`config.mk`:
```
export PLATFORM = ihp-sg13g2
export DESIGN_NAME = rock_regelaar
export DESIGN_NICKNAME = d
export VERILOG_FILES = /design/src/rtl/rock_regelaar.sv
export SDC_FILE = /design/constraint.sdc
export NUM_CORES = 1
export LEC_CHECK = 0
export ABC_AREA = 1
export BUFFER_PORTS_ARGS = -buffer_cell sg13g2_buf_2
export CAP_MARGIN = 0
export CELL_PAD_IN_SITES_DETAIL_PLACEMENT = 1
export CELL_PAD_IN_SITES_GLOBAL_PLACEMENT = 1
export CORE_UTILIZATION = 43
export DETAILED_ROUTE_END_ITERATION = 10
export PLACE_DENSITY_LB_ADDON = 0.25
export SKIP_LAST_GASP = 1
export SYNTH_ARGS = -nofsm -noshare
export SYNTH_HDL_FRONTEND = slang
export SYNTH_SLANG_ARGS = --single-unit
```
`constraint.sdc`:
```
create_clock -name clk -period 1.3 [get_ports clk]
set_input_delay 0.13 -clock clk [delete_from_list [all_inputs] [get_ports clk]]
set_output_delay 0.13 -clock clk [all_outputs]
set_load 0.005 [all_outputs]
```
`src/rtl/rock_regelaar.sv`:
```
// Cradle rocking regulator: adapts rocking amplitude and frequency
// from cry-volume and heart-rate samples once per evaluation round.
module rock_regelaar #(
  parameter int W          = 8,
  parameter int LVL_W      = 3,
  parameter int DIV        = 1000,
  parameter int TIMEOUT    = 16,
  parameter int HOLD_TICKS = 4,
  parameter int HYST       = 2,
  parameter int QUIET      = 10,
  parameter int HART_HI    = 150
) (
  input  logic             clk,
  input  logic             reset,
  input  logic [W-1:0]     huil_vol,
  input  logic             huil_valid,
  input  logic [W-1:0]     hartslag,
  input  logic             hart_valid,
  output logic [LVL_W-1:0] amp,
  output logic [LVL_W-1:0] freq,
  output logic [2:0]       state,
  output logic             tick,
  output logic             restart_pulse
);

  localparam logic [2:0] S_IDLE    = 3'd0;
  localparam logic [2:0] S_WAIT    = 3'd1;
  localparam logic [2:0] S_EVAL    = 3'd2;
  localparam logic [2:0] S_HOLD    = 3'd3;
  localparam logic [2:0] S_RESTART = 3'd4;

  localparam int PW = (DIV > 2) ? $clog2(DIV) : 1;
  localparam int CW = 16;

  localparam logic [PW-1:0]    PMAX  = PW'(DIV - 1);
  localparam logic [PW-1:0]    PONE  = PW'(1);
  localparam logic [CW-1:0]    TO_M1 = CW'(TIMEOUT - 1);
  localparam logic [CW-1:0]    HO_M1 = CW'(HOLD_TICKS - 1);
  localparam logic [CW-1:0]    CONE  = CW'(1);
  localparam logic [LVL_W-1:0] LMAX  = '1;
  localparam logic [LVL_W-1:0] LONE  = LVL_W'(1);
  localparam logic [W:0]       HYS_X = (W+1)'(HYST);
  localparam logic [W:0]       QUI_X = (W+1)'(QUIET);
  localparam logic [W:0]       HHI_X = (W+1)'(HART_HI);

  logic [PW-1:0]    pcnt;
  logic [CW-1:0]    wcnt;
  logic [CW-1:0]    hcnt;
  logic             hf;
  logic             bf;
  logic [W-1:0]     huil_cur;
  logic [W-1:0]     hart_cur;
  logic [W-1:0]     huil_prev;
  logic [LVL_W-1:0] amp_n;
  logic [LVL_W-1:0] freq_n;
  logic [W:0]       cur_x;
  logic [W:0]       prev_x;
  logic [W:0]       hart_x;
  logic             both;

  always_comb begin
    tick          = (pcnt == PMAX);
    restart_pulse = (state == S_RESTART);
    // A strobe in this cycle counts as already flagged.
    both          = (hf | huil_valid) & (bf | hart_valid);
  end

  always_comb begin
    cur_x  = {1'b0, huil_cur};
    prev_x = {1'b0, huil_prev};
    hart_x = {1'b0, hart_cur};
    amp_n  = amp;
    freq_n = freq;
    if (cur_x <= QUI_X) begin
      if (amp != '0) amp_n = amp - LONE;
    end else if (cur_x > prev_x + HYS_X) begin
      if (amp != LMAX) amp_n = amp + LONE;
      else if (freq != LMAX) freq_n = freq + LONE;
    end else if (cur_x + HYS_X < prev_x) begin
      amp_n  = amp;
    end else if (hart_x > HHI_X && freq != '0) begin
      freq_n = freq - LONE;
    end
  end

  always_ff @(posedge clk) begin
    if (reset) begin
      state     <= S_IDLE;
      pcnt      <= '0;
      wcnt      <= '0;
      hcnt      <= '0;
      hf        <= 1'b0;
      bf        <= 1'b0;
      huil_cur  <= '0;
      hart_cur  <= '0;
      huil_prev <= '0;
      amp       <= '0;
      freq      <= '0;
    end else begin
      pcnt <= tick ? '0 : pcnt + PONE;
      if (huil_valid) huil_cur <= huil_vol;
      if (hart_valid) hart_cur <= hartslag;

      if (state == S_RESTART) hf <= 1'b0;
      else if (huil_valid)    hf <= 1'b1;
      else if (state == S_EVAL) hf <= 1'b0;

      if (state == S_RESTART) bf <= 1'b0;
      else if (hart_valid)    bf <= 1'b1;
      else if (state == S_EVAL) bf <= 1'b0;

      unique case (state)
        S_IDLE: begin
          if (both) state <= S_EVAL;
        end
        S_WAIT: begin
          if (both) begin
            state <= S_EVAL;
          end else if (tick) begin
            if (wcnt == TO_M1) state <= S_RESTART;
            else wcnt <= wcnt + CONE;
          end
        end
        S_EVAL: begin
          amp       <= amp_n;
          freq      <= freq_n;
          huil_prev <= huil_cur;
          hcnt      <= '0;
          state     <= S_HOLD;
        end
        S_HOLD: begin
          if (tick) begin
            if (hcnt == HO_M1) begin
              state <= S_WAIT;
              wcnt  <= '0;
            end else begin
              hcnt <= hcnt + CONE;
            end
          end
        end
        S_RESTART: begin
          amp       <= '0;
          freq      <= '0;
          huil_prev <= '0;
          state     <= S_IDLE;
        end
        default: state <= S_IDLE;
      endcase
    end
  end

endmodule

```
# Word-level counts from Yosys, hierarchy flattened
# Cells that the tools add are included.
# totals
reg_bits	77
in_bits	20
output_inout_bits	11
# op_classes
addsub	9
n_lt_le_gt_ge	4
eq_ne	26
n_mux	32
n_bitwise	3
n_reduce_logical	16
# op_table
op	n
two-way mux 16 bit	7
one-hot mux 16 bit (2 select lines)	2
two-way mux 3 bit	16
!= test 3 bit, second input constant	11
adder 16 x 1 -> 16 bit, second input constant	2
adder 8 x 2 -> 9 bit, second input constant	2
equality test 16 x 2 -> 1 bit, second input constant	1
equality test 16 x 4 -> 1 bit, second input constant	1
!= test 2 bit, second input constant	8
one-hot mux 8 bit (2 select lines)	1
one-hot mux 3 bit (2 select lines)	2
one-hot mux 3 bit (4 select lines)	1
AND reduction 6 bit	2
adder 10 x 1 -> 10 bit, second input constant	1
equality test 10 bit, second input constant	1
nonzero test 2 bit	5
> comparator 8 x 9 -> 1 bit	1
< comparator 9 x 8 -> 1 bit	1
> comparator 8 bit, second input constant	1
<= comparator 8 x 4 -> 1 bit, second input constant	1
adder 3 x 1 -> 3 bit, second input constant	2
equality test 3 x 2 -> 1 bit, second input constant	2
nonzero test 3 bit	2
subtractor 3 x 1 -> 3 bit, second input constant	2
other kinds (11)	15

# Depth between registers and ports, before layout
# Gate-level depths: netlist of run 1.
# depth
word_depth	7
depth_mapped	18
depth_no_buf	17

# Worst setup path before layout of run 1
# OpenSTA, ideal clock, no wires.
# synth_timing
path_kind	register to register
from	register wcnt[1]
to	register wcnt[15]
setup_ns	0.127
arrival_ns	1.276
required_ns	1.173
setup_slack_ns	-0.103
path_stages_with_launch	13
cell_sequence	dfrbpq_1 -> nand3_1 -> nor2b_2 -> nand3_1 -> nor2_2 -> nand3_1 -> nor2b_2 -> nand3_1 -> nor3_2 -> nand2_1 -> nand2b_1 -> nand4_1 -> a21oi_1
# synth_between
elab_chain_len	5
word_cells_on_any_way	8
classes_between	add/sub: 1; eq/ne: 2; mux: 4; reduce/logical: 1
# synth_rtl
item	line	text
from (decl)	47	logic [CW-1:0] wcnt;
from (signal assigned)	121	else wcnt <= wcnt + CONE;
adder 16 x 1 -> 16 bit	121	
two-way mux 16 bit	120	if (wcnt == TO_M1) state <= S_RESTART;
two-way mux 16 bit	119	end else if (tick) begin
two-way mux 16 bit	117	if (both) begin
one-hot mux 16 bit (2 select lines)	112	unique case (state)
# Several ways; a longest one is shown, not always the timed one. The select of a mux whose other input is x is not followed.
# A chain may end at the register's enable or synchronous reset.

# Worst setup path in the final report of run 1
# layout_timing
from	register wcnt[0]
to	register wcnt[15]
# Same word-level chain as after synthesis.

==> impl_results.md, run 1 <==
- Status: finished, violations left
- Failing checks: fanout limit, setup timing
- Die width: 169 um
- CP dominant cell by count: nand3_1
- Max Cap Viol: 0
- Clk Latency, worst-skew pair: 330 ps
- Total die area: 28,600 um^2
- Slew margin rel.: 85.7%
- Global-route wire length before repair: 30,600 um
- Area grow syn2layout: 40.8%
- Mean Syn Cell Area: 14.3 um^2
- Initial antenna violation count: 0
- Nets: 850
- Clk_skew: 6.71 ps
- Static leakage: 380 nW
- Vias in the first global route: 4,818
- WS Path Type: reg2reg
- Rows: 35
- Total wire length: 19,500 um
- Sequential fraction of the synthesis area: 48.7%
- Largest delay contributor family on the critical path: simple AND/OR/NAND/NOR gates
- Hold Fails Final Rpt: 0
- Share of cells above drive strength 1: 23.4%
- Overflow after GRT: 0
- Initial DRC count: 258
- Hold_ws: 25.6 ps
- Pins over their fanout limit: 1
- Ys flop type: dfrbpq_1
- Residual DRC count: 0
- Synth warn: 1
- Pins Over Slew Limit: 0
- Clock sinks: 77
- R2r setup slk: -280 ps
- FF+latch count, synth: 77
- Initial DRT Pass Iterations: 4
- Period minus WS final: 1580 ps
- Unrepaired setup endpoints after global routing: yes
- Fin crit share: 122%
- Ports: 31
- Multi-input gate area: 3820 um^2
- Vias per Instance: 5.58
- Clk slew on worst S/H paths: 40 ps
- Final TNS setup: -6500 ps
- Clk root buf: buf_4
- FF/Latch Area: 3790 um^2
- Startpoint types: flip-flop
- HP Class: in2reg
- Die Ht: 169 um
- H-tree Lvls: 4
- Worst-Margin Slew: 358 ps
- Synthesized instance count: 542
- Post-synthesis cell area: 7750 um^2
- Worst endpoint data arrival time: 1790 ps
- CP max stage cell: dfrbpq_1
- Filler cells: 1,284
- Via count: 4,701
- Ant. Diodes: 0
- Wire per inst: 23.2 um
- Final Instance Area: 10,900 um^2
- Inst Count DP: 766
- Hpwl dp: 13,200 um
- Crit-path max FO: 3
- # setup viols final: 40
- Initial core utilization: 43.7%
- Count of unique library cells instantiated by Yosys: 31
- CTS Buf Count: 17
- Crit path cell chain: nand3_1 -> nor2b_2 -> nand3_1 -> nor2_2 -> nand3_1 -> nor2b_2 -> nand3_1 -> nor3_2 -> nand2_2 -> nand2b_1 -> nand4_1 -> a21oi_1
- Port bufs: 30
- Worst path max stage delay: 190 ps
- All-Layer GR Usage: 9.21%
- Placed cell areas: 9470 um^2
- CP Buf/Inv Count: 0
- Largest net degree at the start of global routing: 17
- Fin cells: 843
- Bufs on Longest Clock Path: 2
- Routed Antenna Nets: 0
- Well Taps: 0
- Setup ws final: -285 ps
- TritonCTS clock tree: built
- Routability cong.: 0.448
- Pwr dens: 579 nW/um^2
- Setup crit end kind: flip-flop
- WP data required: 1500 ps
- F_max: 631 MHz
- Core area: 17,700 um^2
- Worst VDD drop: 16,500 uV
[layout by cell type, fill, tap and decap left out, types with 17 or more instances in the layout]
| master | count |
|---|---|
| nor2_2 | 22 |
| dfrbpq_1 | 67 |
| buf_1 | 153 |
| a21oi_1 | 40 |
| nor3_2 | 17 |
| buf_8 | 23 |
| tiehi | 77 |
| nand2_2 | 37 |
| o21ai_1 | 32 |
| nor3_1 | 27 |
| nand2_1 | 38 |
| inv_1 | 58 |
| buf_2 | 50 |
| nand3_1 | 30 |
| nor2_1 | 43 |
[registers in the layout, summed over array words and instances (netlist names)]
register / flops
amp: 3
bf: 1
freq: 3
hart_cur: 8
hcnt: 16
hf: 1
huil_cur: 8
huil_prev: 8
pcnt: 10
state: 3
wcnt: 16
[through the flow]
stage | setup WS (ps) | utilization [%] | total power [W]
2_1_floorplan | -103 | - | 0.00401
3_3_place_gp | -127 | 53.4 | 0.00431
3_5_place_dp | -253 | 53.4 | 0.00436
4_1_cts | -263 | 59.6 | 0.00619
5_1_grt | -432 | 61.6 | 0.00659
6_report | -285 | 61.6 | 0.00632
[path summary, 6_finish.rpt]
check                                 from                       end  depth (start not counted)
setup reg to reg      wcnt[0]$_SDFFE_PP0P_     wcnt[15]$_SDFFE_PP0P_                         12
hold reg to reg   hart_cur[6]$_SDFFE_PP0P_  hart_cur[6]$_SDFFE_PP0P_                          2
hold / removal                 huil_vol[4]  huil_cur[4]$_SDFFE_PP0P_                          3
setup / recovery      wcnt[0]$_SDFFE_PP0P_     wcnt[15]$_SDFFE_PP0P_                         12
[cells in the mapped netlist (2+ instances only)]
cell	number	area share, %
nor4_1	9	1.3
and3_1	2	0.33
xnor2_1	11	2.1
and2_1	6	0.70
buf_8	2	0.61
inv_1	58	4.1
inv_2	7	0.66
nand3_1	30	3.5
a22oi_1	13	1.8
nand2_2	5	0.70
nand2_1	70	6.6
dfrbpq_1	77	49
nand2b_1	8	0.94
a221oi_1	2	0.37
nor2b_2	4	0.66
nor2b_1	18	2.1
nor2_2	3	0.42
nand4_1	9	1.3
nor2_1	62	5.8
nor3_2	5	1.1
a21oi_1	49	5.7
nor3_1	39	4.6
o21ai_1	32	3.7
buf_1	14	1.3
[metal layers]
| metal | vias to the layer above | global-route usage [%] | wire length (um) |
|---|---|---|---|
| Metal2 | 2181 | 26.7 | 11700 |
| Metal1 | 2385 | - | - |
| Metal4 | 0 | 0.0637 | 890 |
| Metal3 | 135 | 11.9 | 6940 |
| Metal5 | - | 0 | 0 |
[layout make-up]
type	count	area share, %
Multi-Input combinational cell	381	35.0
Clock buffer	29	4.39
Inverter	65	3.54
Clock inverter	3	0.150
Sequential cell	77	34.7
Tie cell	77	5.12
Timing Repair Buffer	211	17.0
[power by group]
part / internal (W) / switching, W
Clock: 0.00104 / 0.000700
Sequential: 0.00338 / 0.0000892
Combinational: 0.000465 / 0.000645
Total: 0.00488 / 0.00143
[cell families after synthesis]
family                 Yosys count  share of synthesized area [%]
AO/OA/AOI/OAI                   97                           11.8
AND/OR/NAND/NOR                272                           30.2
buffers and inverters           83                           6.96
other                            1                         0.0937
flip-flops                      77                           48.7
XOR/XNOR                        12                           2.25
[worst min-delay path: cells and delay by family]
kind | cells | cell delay [ps]
AOI/OAI and AO/OA | 2 | 140
buffers and inverters | 1 | 60
[timing repair]
| action | in CTS | in global routing |
|---|---|---|
| hold buffers | 12 | 1 |
| pin swaps | 20 | 34 |
| endpoints found under the hold margin | 14 | 1 |
| endpoints found under the setup margin | 40 | 51 |
| setup buffers | 29 | 15 |
| cloned | 0 | 0 |
| gates resized for setup | 48 | 70 |
Power figures use the tool's default switching activity.
==> run 2: changes to the inputs <==
- RECOVER_POWER: unset -> 100
==> impl_results.md, run 2 (synthesis results as in run 1) <==
- Wire per inst: 23.2 um (about the same)
- Initial core utilization: 43.7% (unchanged)
- Total wire length: 19,600 um (was 19,500 um)
- Via count: 4,700 (was 4,701)
- Worst endpoint data arrival time: 1780 ps (was 1790 ps)
- HP Class: in2reg (unchanged)
- Pins over their fanout limit: 1 (unchanged)
- Core area: 17,700 um^2 (unchanged)
- Filler cells: 1,287 (was 1,284)
- Max Cap Viol: 0 (unchanged)
- Period minus WS final: 1570 ps (was 1580 ps)
- Clock sinks: 77 (unchanged)
- Clk Latency, worst-skew pair: 340 ps (was 330 ps)
- Metal4 WL post-DR: 838 um (was 890 um)
- Most frequent cells in the layout: 162 x buf_1, 77 x tiehi, 69 x dfrbpq_1 (was 153 x buf_1, 77 x tiehi, 67 x dfrbpq_1)
- Vias per Instance: 5.58 (about the same)
- Hpwl dp: 13,200 um (unchanged)
- Ports: 31 (unchanged)
- Routability cong.: 0.448 (unchanged)
- Metal3 wire len: 6920 um (was 6940 um)
- Worst VDD drop: 16,500 uV (about the same)
- Routed Antenna Nets: 0 (unchanged)
- Nets: 850 (unchanged)
- Reg-to-reg startpoint: hcnt[13]$_SDFFE_PP0P_ (was wcnt[0]$_SDFFE_PP0P_)
- Clk slew on worst S/H paths: 40 ps (about the same)
- CP dominant cell by count: nand2_2 (was nand3_1)
- Die Ht: 169 um (unchanged)
- Port bufs: 30 (unchanged)
- Setup WS pre-CTS: -253 ps (unchanged)
- Residual DRC count: 0 (unchanged)
- Total die area: 28,600 um^2 (unchanged)
- Startpoint types: flip-flop (unchanged)
- Unrepaired setup endpoints after global routing: yes (unchanged)
- All-Layer GR Usage: 9.21% (unchanged)
- Crit path cell chain: nor4_2 -> nand4_1 -> inv_1 -> nand3_1 -> nand2_2 -> nand2_2 -> nor3_2 -> and2_2 -> nand2_2 -> inv_2 -> nor2_1 -> nor3_1 (was nand3_1 -> nor2b_2 -> nand3_1 -> nor2_2 -> nand3_1 -> nor2b_2 -> nand3_1 -> nor3_2 -> nand2_2 -> nand2b_1 -> nand4_1 -> a21oi_1)
- Worst path max stage delay: 240 ps (was 190 ps)
- H-tree Lvls: 4 (unchanged)
- Well Taps: 0 (unchanged)
- Area grow syn2layout: 40.4% (was 40.8%)
- WP data required: 1510 ps (was 1500 ps)
- Inst Count DP: 766 (unchanged)
- Pins Over Slew Limit: 0 (unchanged)
- Pwr dens: 580 nW/um^2 (was 579 nW/um^2)
- Hold Fails Final Rpt: 0 (unchanged)
- Fin cells: 843 (unchanged)
- TritonCTS clock tree: built (unchanged)
- Largest regs: hcnt x16, wcnt x16, pcnt x10 (unchanged)
- Clk_skew: 8.87 ps (was 6.71 ps)
- Rows: 35 (unchanged)
- Crit path capture: wcnt[9]$_SDFFE_PP0P_ (was wcnt[15]$_SDFFE_PP0P_)
- Crit-path max FO: 3 (unchanged)
- Worst-Margin Slew: 348 ps (was 358 ps)
- CP max stage cell: nand4_1 (was dfrbpq_1)
- Initial DRT Pass Iterations: 4 (unchanged)
- Clk root buf: buf_4 (unchanged)
- Initial DRC count: 252 (was 258)
- R2r setup slk: -270 ps (was -280 ps)
- Die width: 169 um (unchanged)
- Metal2 Wirelength: 11,800 um (was 11,700 um)
- # setup viols final: 40 (unchanged)
- Setup ws final: -271 ps (was -285 ps)
- CTS Buf Count: 17 (unchanged)
- Crit. Startpoint: hcnt[13]$_SDFFE_PP0P_ (was wcnt[0]$_SDFFE_PP0P_)
- Commonest non-fill, non-tap cell in the layout: buf_1 (unchanged)
- Bufs on Longest Clock Path: 2 (unchanged)
- WS Path Type: reg2reg (unchanged)
- Largest net degree at the start of global routing: 17 (unchanged)
- Ant. Diodes: 0 (unchanged)
- Vias in the first global route: 4,818 (unchanged)
- Fin crit share: 121% (was 122%)
- Worst-case reg-to-reg path depth: 12 (unchanged)
- Setup crit end kind: flip-flop (unchanged)
- Share of cells above drive strength 1: 21.8% (was 23.4%)
- Slew margin rel.: 86.1% (was 85.7%)
- Failing checks: fanout limit, setup timing (unchanged)
- R2r endpoint: wcnt[9]$_SDFFE_PP0P_ (was wcnt[15]$_SDFFE_PP0P_)
- F_max: 637 MHz (was 631 MHz)
- Global-route wire length before repair: 30,600 um (unchanged)
- Status: finished, violations left (unchanged)
- Overflow after GRT: 0 (unchanged)
- Static leakage: 381 nW (was 380 nW)
- Initial antenna violation count: 0 (unchanged)
[run 2: cell types whose count changed in the layout (fill, tap and decap cells not counted)]
cell / previous run / this run
inv_1: 58 / 59
buf_1: 153 / 162
dfrbpq_1: 67 / 69
dfrbpq_2: 10 / 8
inv_2: 8 / 7
buf_2: 50 / 41
nor3_1: 27 / 28
nor3_2: 17 / 16
[run 2: worst min path at each step]
stage / from / end / cells past startpoint
finish: huil_vol[4] / huil_cur[4]$_SDFFE_PP0P_ / 3
CTS: hartslag[5] / hart_cur[5]$_SDFFE_PP0P_ / 3
global route: huil_vol[6] / huil_cur[6]$_SDFFE_PP0P_ / 3
floorplan: hartslag[3] / hart_cur[3]$_SDFFE_PP0P_ / 2
global placement: hart_cur[0]$_SDFFE_PP0P_ / hart_cur[0]$_SDFFE_PP0P_ / 2
detailed placement: hart_cur[0]$_SDFFE_PP0P_ / hart_cur[0]$_SDFFE_PP0P_ / 2
[run 2: critical path: cells and delay by family (launching register included)]
family                 cells  cell delay (ps)
buffers and inverters      2              140
flip-flops                 1              180
AND/OR/NAND/NOR           10             1100
[run 2: metrics by stage]
step	setup TNS (ps)	total power, W	cell area [um^2]	hold WS [ps]	util, %
after CTS	-2740	0.00619	10600	1.95	59.6
after global routing	-11870	0.00657	10900	11.5	61.4
final	-6310	0.00631	10900	23.5	61.4
after global placement	-2460	0.00431	9470	280	53.4
after detailed placement	-4770	0.00436	9470	288	53.4
after floorplan	-376	0.00401	8340	234	-
[run 2: what timing repair did]
action,in CTS,in global routing
gates resized for setup,48,70
endpoints found under the hold margin,14,1
hold buffers,12,1
pin swaps,20,34
setup endpoints to repair,40,51
setup buffers,29,15
[run 2: final cells by class]
class                           instances  area, um^2  share of cell area, %
Timing Repair Buffer                  211        1840                   16.9
Clock buffer                           29         479                   4.40
Clock inverter                          3        16.3                  0.150
Inverter                               65         385                   3.54
Tie cell                               77         559                   5.14
Multi-Input combinational cell        381        3820                   35.1
Sequential cell                        77        3790                   34.8
[run 2: report_power, final]
part | switching, W | internal (W) | total, W
sequential | 0.0000876 | 0.00338 | 0.00347
clock | 0.000705 | 0.00104 | 0.00174
combinational | 0.000644 | 0.000453 | 0.00110
[run 2: metal layers]
| metal | share of wire [%] | global-route usage (%) | vias to the layer above |
|---|---|---|---|
| Metal1 | - | - | 2383 |
| Metal2 | 60 | 26.7 | 2191 |
| Metal3 | 35 | 11.9 | 126 |
| Metal4 | 4.3 | 0.0637 | 0 |
| Metal5 | 0 | 0 | - |
==> run 3: changes to the inputs <==
- BUFFER_PORTS_ARGS: -buffer_cell sg13g2_buf_2 -> -buffer_cell sg13g2_buf_4
- PLACE_DENSITY_LB_ADDON: 0.25 -> 0.1
==> impl_results.md, run 3 (synthesis results as in run 1) <==
- Fin cells: 869 (was 843)
- Rows: 35 (unchanged)
- Period minus WS final: 1680 ps (was 1570 ps)
- Crit-path max FO: 2 (was 3)
- Largest net degree at the start of global routing: 17 (unchanged)
- Pins Over Slew Limit: 0 (unchanged)
- Core area: 17,700 um^2 (unchanged)
- Fin crit share: 129% (was 121%)
- # setup viols final: 43 (was 40)
- Final TNS setup: -7690 ps (was -6310 ps)
- Hold Startpoint: huil_vol[4] (unchanged)
- Most frequent cells in the layout: 156 x buf_1, 77 x tiehi, 70 x dfrbpq_1 (was 162 x buf_1, 77 x tiehi, 69 x dfrbpq_1)
- Routability cong.: 0.459 (was 0.448)
- Residual DRC count: 0 (unchanged)
- Routed Antenna Nets: 0 (unchanged)
- Well Taps: 0 (unchanged)
- Initial antenna violation count: 0 (unchanged)
- Initial DRC count: 226 (was 252)
- Global-route wire length before repair: 30,400 um (was 30,600 um)
- Initial DRT Pass Iterations: 4 (unchanged)
- Startpoint types: flip-flop (unchanged)
- H-tree Lvls: 4 (unchanged)
- Max Cap Viol: 0 (unchanged)
- WS Path Type: reg2reg (unchanged)
- Placed cell areas: 9660 um^2 (was 9470 um^2)
- Static leakage: 350 nW (was 381 nW)
- Failing checks: fanout limit, setup timing (unchanged)
- Commonest non-fill, non-tap cell in the layout: buf_1 (unchanged)
- Area grow syn2layout: 48.2% (was 40.4%)
- Nets: 877 (was 850)
- Hpwl dp: 12,700 um (was 13,200 um)
- Hold EP: huil_cur[4]$_SDFFE_PP0P_ (unchanged)
- Core Util, Final: 64.8% (was 61.4%)
- Pins over their fanout limit: 1 (unchanged)
- Clk Latency, worst-skew pair: 340 ps (about the same)
- Status: finished, violations left (unchanged)
- Die width: 169 um (unchanged)
- Bufs on Longest Clock Path: 2 (unchanged)
- Hold-critical path depth: 3 (unchanged)
- TritonCTS clock tree: built (unchanged)
- Total wire length: 20,600 um (was 19,600 um)
- CTS Buf Count: 17 (unchanged)
- CP max stage cell: dfrbpq_1 (was nand4_1)
- All-Layer GR Usage: 9.14% (was 9.21%)
- Final Instance Area: 11,500 um^2 (was 10,900 um^2)
- R2r endpoint: wcnt[14]$_SDFFE_PP0P_ (was wcnt[9]$_SDFFE_PP0P_)
- Largest regs: hcnt x16, wcnt x16, pcnt x10 (unchanged)
- Initial core utilization: 43.7% (unchanged)
- Clk_skew: 3.35 ps (was 8.87 ps)
- Slew margin rel.: 85.7% (was 86.1%)
- Setup ws final: -376 ps (was -271 ps)
- Setup crit end kind: flip-flop (unchanged)
- Worst endpoint data arrival time: 1880 ps (was 1780 ps)
- Port bufs: 30 (unchanged)
- WP data required: 1510 ps (about the same)
- Clk slew on worst S/H paths: 40 ps (about the same)
- Vias in the first global route: 4,793 (was 4,818)
- Hold Fails Final Rpt: 0 (unchanged)
- Via count: 4,761 (was 4,700)
- Pwr dens: 558 nW/um^2 (was 580 nW/um^2)
- Wire per inst: 23.7 um (was 23.2 um)
- Worst VDD drop: 10,900 uV (was 16,500 uV)
- Total die area: 28,600 um^2 (unchanged)
- Worst-Margin Slew: 358 ps (was 348 ps)
- Unrepaired setup endpoints after global routing: yes (unchanged)
- CP dominant cell by count: nand3_1 (was nand2_2)
- F_max: 597 MHz (was 637 MHz)
- Ports: 31 (unchanged)
- Worst-case reg-to-reg path depth: 12 (unchanged)
- Inst Count DP: 773 (was 766)
- Share of cells above drive strength 1: 24.6% (was 21.8%)
- Reg-to-reg startpoint: wcnt[0]$_SDFFE_PP0P_ (was hcnt[13]$_SDFFE_PP0P_)
- R2r setup slk: -380 ps (was -270 ps)
- Clk root buf: buf_4 (unchanged)
- Crit path cell chain: nand3_1 -> nor2b_2 -> nand3_1 -> nor2_2 -> nand3_1 -> nor2b_2 -> nand3_1 -> nor3_2 -> buf_2 -> xor2_1 -> nand3_1 -> a21oi_1 (was nor4_2 -> nand4_1 -> inv_1 -> nand3_1 -> nand2_2 -> nand2_2 -> nor3_2 -> and2_2 -> nand2_2 -> inv_2 -> nor2_1 -> nor3_1)
- Ant. Diodes: 0 (unchanged)
- Clock sinks: 77 (unchanged)
- Overflow after GRT: 0 (unchanged)
- Die Ht: 169 um (unchanged)
- Worst path max stage delay: 190 ps (was 240 ps)
- Vias per Instance: 5.48 (was 5.58)
- HP Class: in2reg (unchanged)
-- run 3: cell count changes in the layout (fill, tap and decap cells not counted), sizes merged --
cell / change
buf: +12
dlygate4sd3: +6
dlygate4sd2: +8
-- run 3: final cells by class --
type | instances | area, um^2
fillers | 1254 | 6230
inverters | 65 | 394
repair buffers | 238 | 2370
clock buffers | 28 | 472
flip-flops and latches | 77 | 3780
tie cells | 77 | 559
multi-input cells | 381 | 3890
clock inverters | 3 | 16.3
-- run 3: how the worst max path moves through the flow --
stage	depth (start not counted)	slack (ps)	to	startpoint
after floorplan	12	-100	wcnt[15]$_SDFFE_PP0P_	wcnt[1]$_SDFFE_PP0P_
after global placement	17	-150	amp[1]$_SDFFE_PP0P_	huil_prev[1]$_SDFFE_PP0P_
after detailed placement	12	-270	wcnt[15]$_SDFFE_PP0P_	wcnt[1]$_SDFFE_PP0P_
after CTS	12	-220	wcnt[14]$_SDFFE_PP0P_	wcnt[1]$_SDFFE_PP0P_
after global routing	12	-560	wcnt[15]$_SDFFE_PP0P_	wcnt[0]$_SDFFE_PP0P_
final	12	-380	wcnt[14]$_SDFFE_PP0P_	wcnt[0]$_SDFFE_PP0P_
-- run 3: report_power, final --
group | internal (W) | total [W] | switching (W)
clock network | 0.00103 | 0.00173 | 0.000702
logic | 0.000537 | 0.00121 | 0.000675
registers | 0.00338 | 0.00346 | 0.0000846
total | 0.00495 | 0.00641 | 0.00146
-- run 3: critical path, delay by kind of cell, from the launching register on --
kind / cells / cell delay [ps]
xor gates and xnor gates: 1 / 120
and+or+nand+nor: 9 / 1020
DFF: 1 / 190
buffers and inverters: 1 / 120
AOI/OAI and AO/OA: 1 / 90
-- run 3: repair_timing --
action	CTS	global route
gates resized for setup	63	91
pin swaps	32	43
hold buffers	15	4
setup buffers	36	36
hold endpoints to repair	15	3
setup endpoints to repair	38	47
-- run 3: per-layer routing --
layer	global-route usage [%]	vias to the layer above	wire [um]
Metal5	0	-	0
Metal4	0.0796	0	750
Metal2	26.0	2220	12400
Metal1	-	2429	-
Metal3	12.1	112	7440
-- run 3: per-stage QoR --
stage          hold WS, ps  power, W  worst slack (ps)
5_1_grt               11.5   0.00667              -557
6_report              19.4   0.00641              -376
3_3_place_gp           281   0.00437              -153
4_1_cts               1.11   0.00626              -218
2_1_floorplan          234   0.00401              -103
3_5_place_dp           293   0.00441              -272
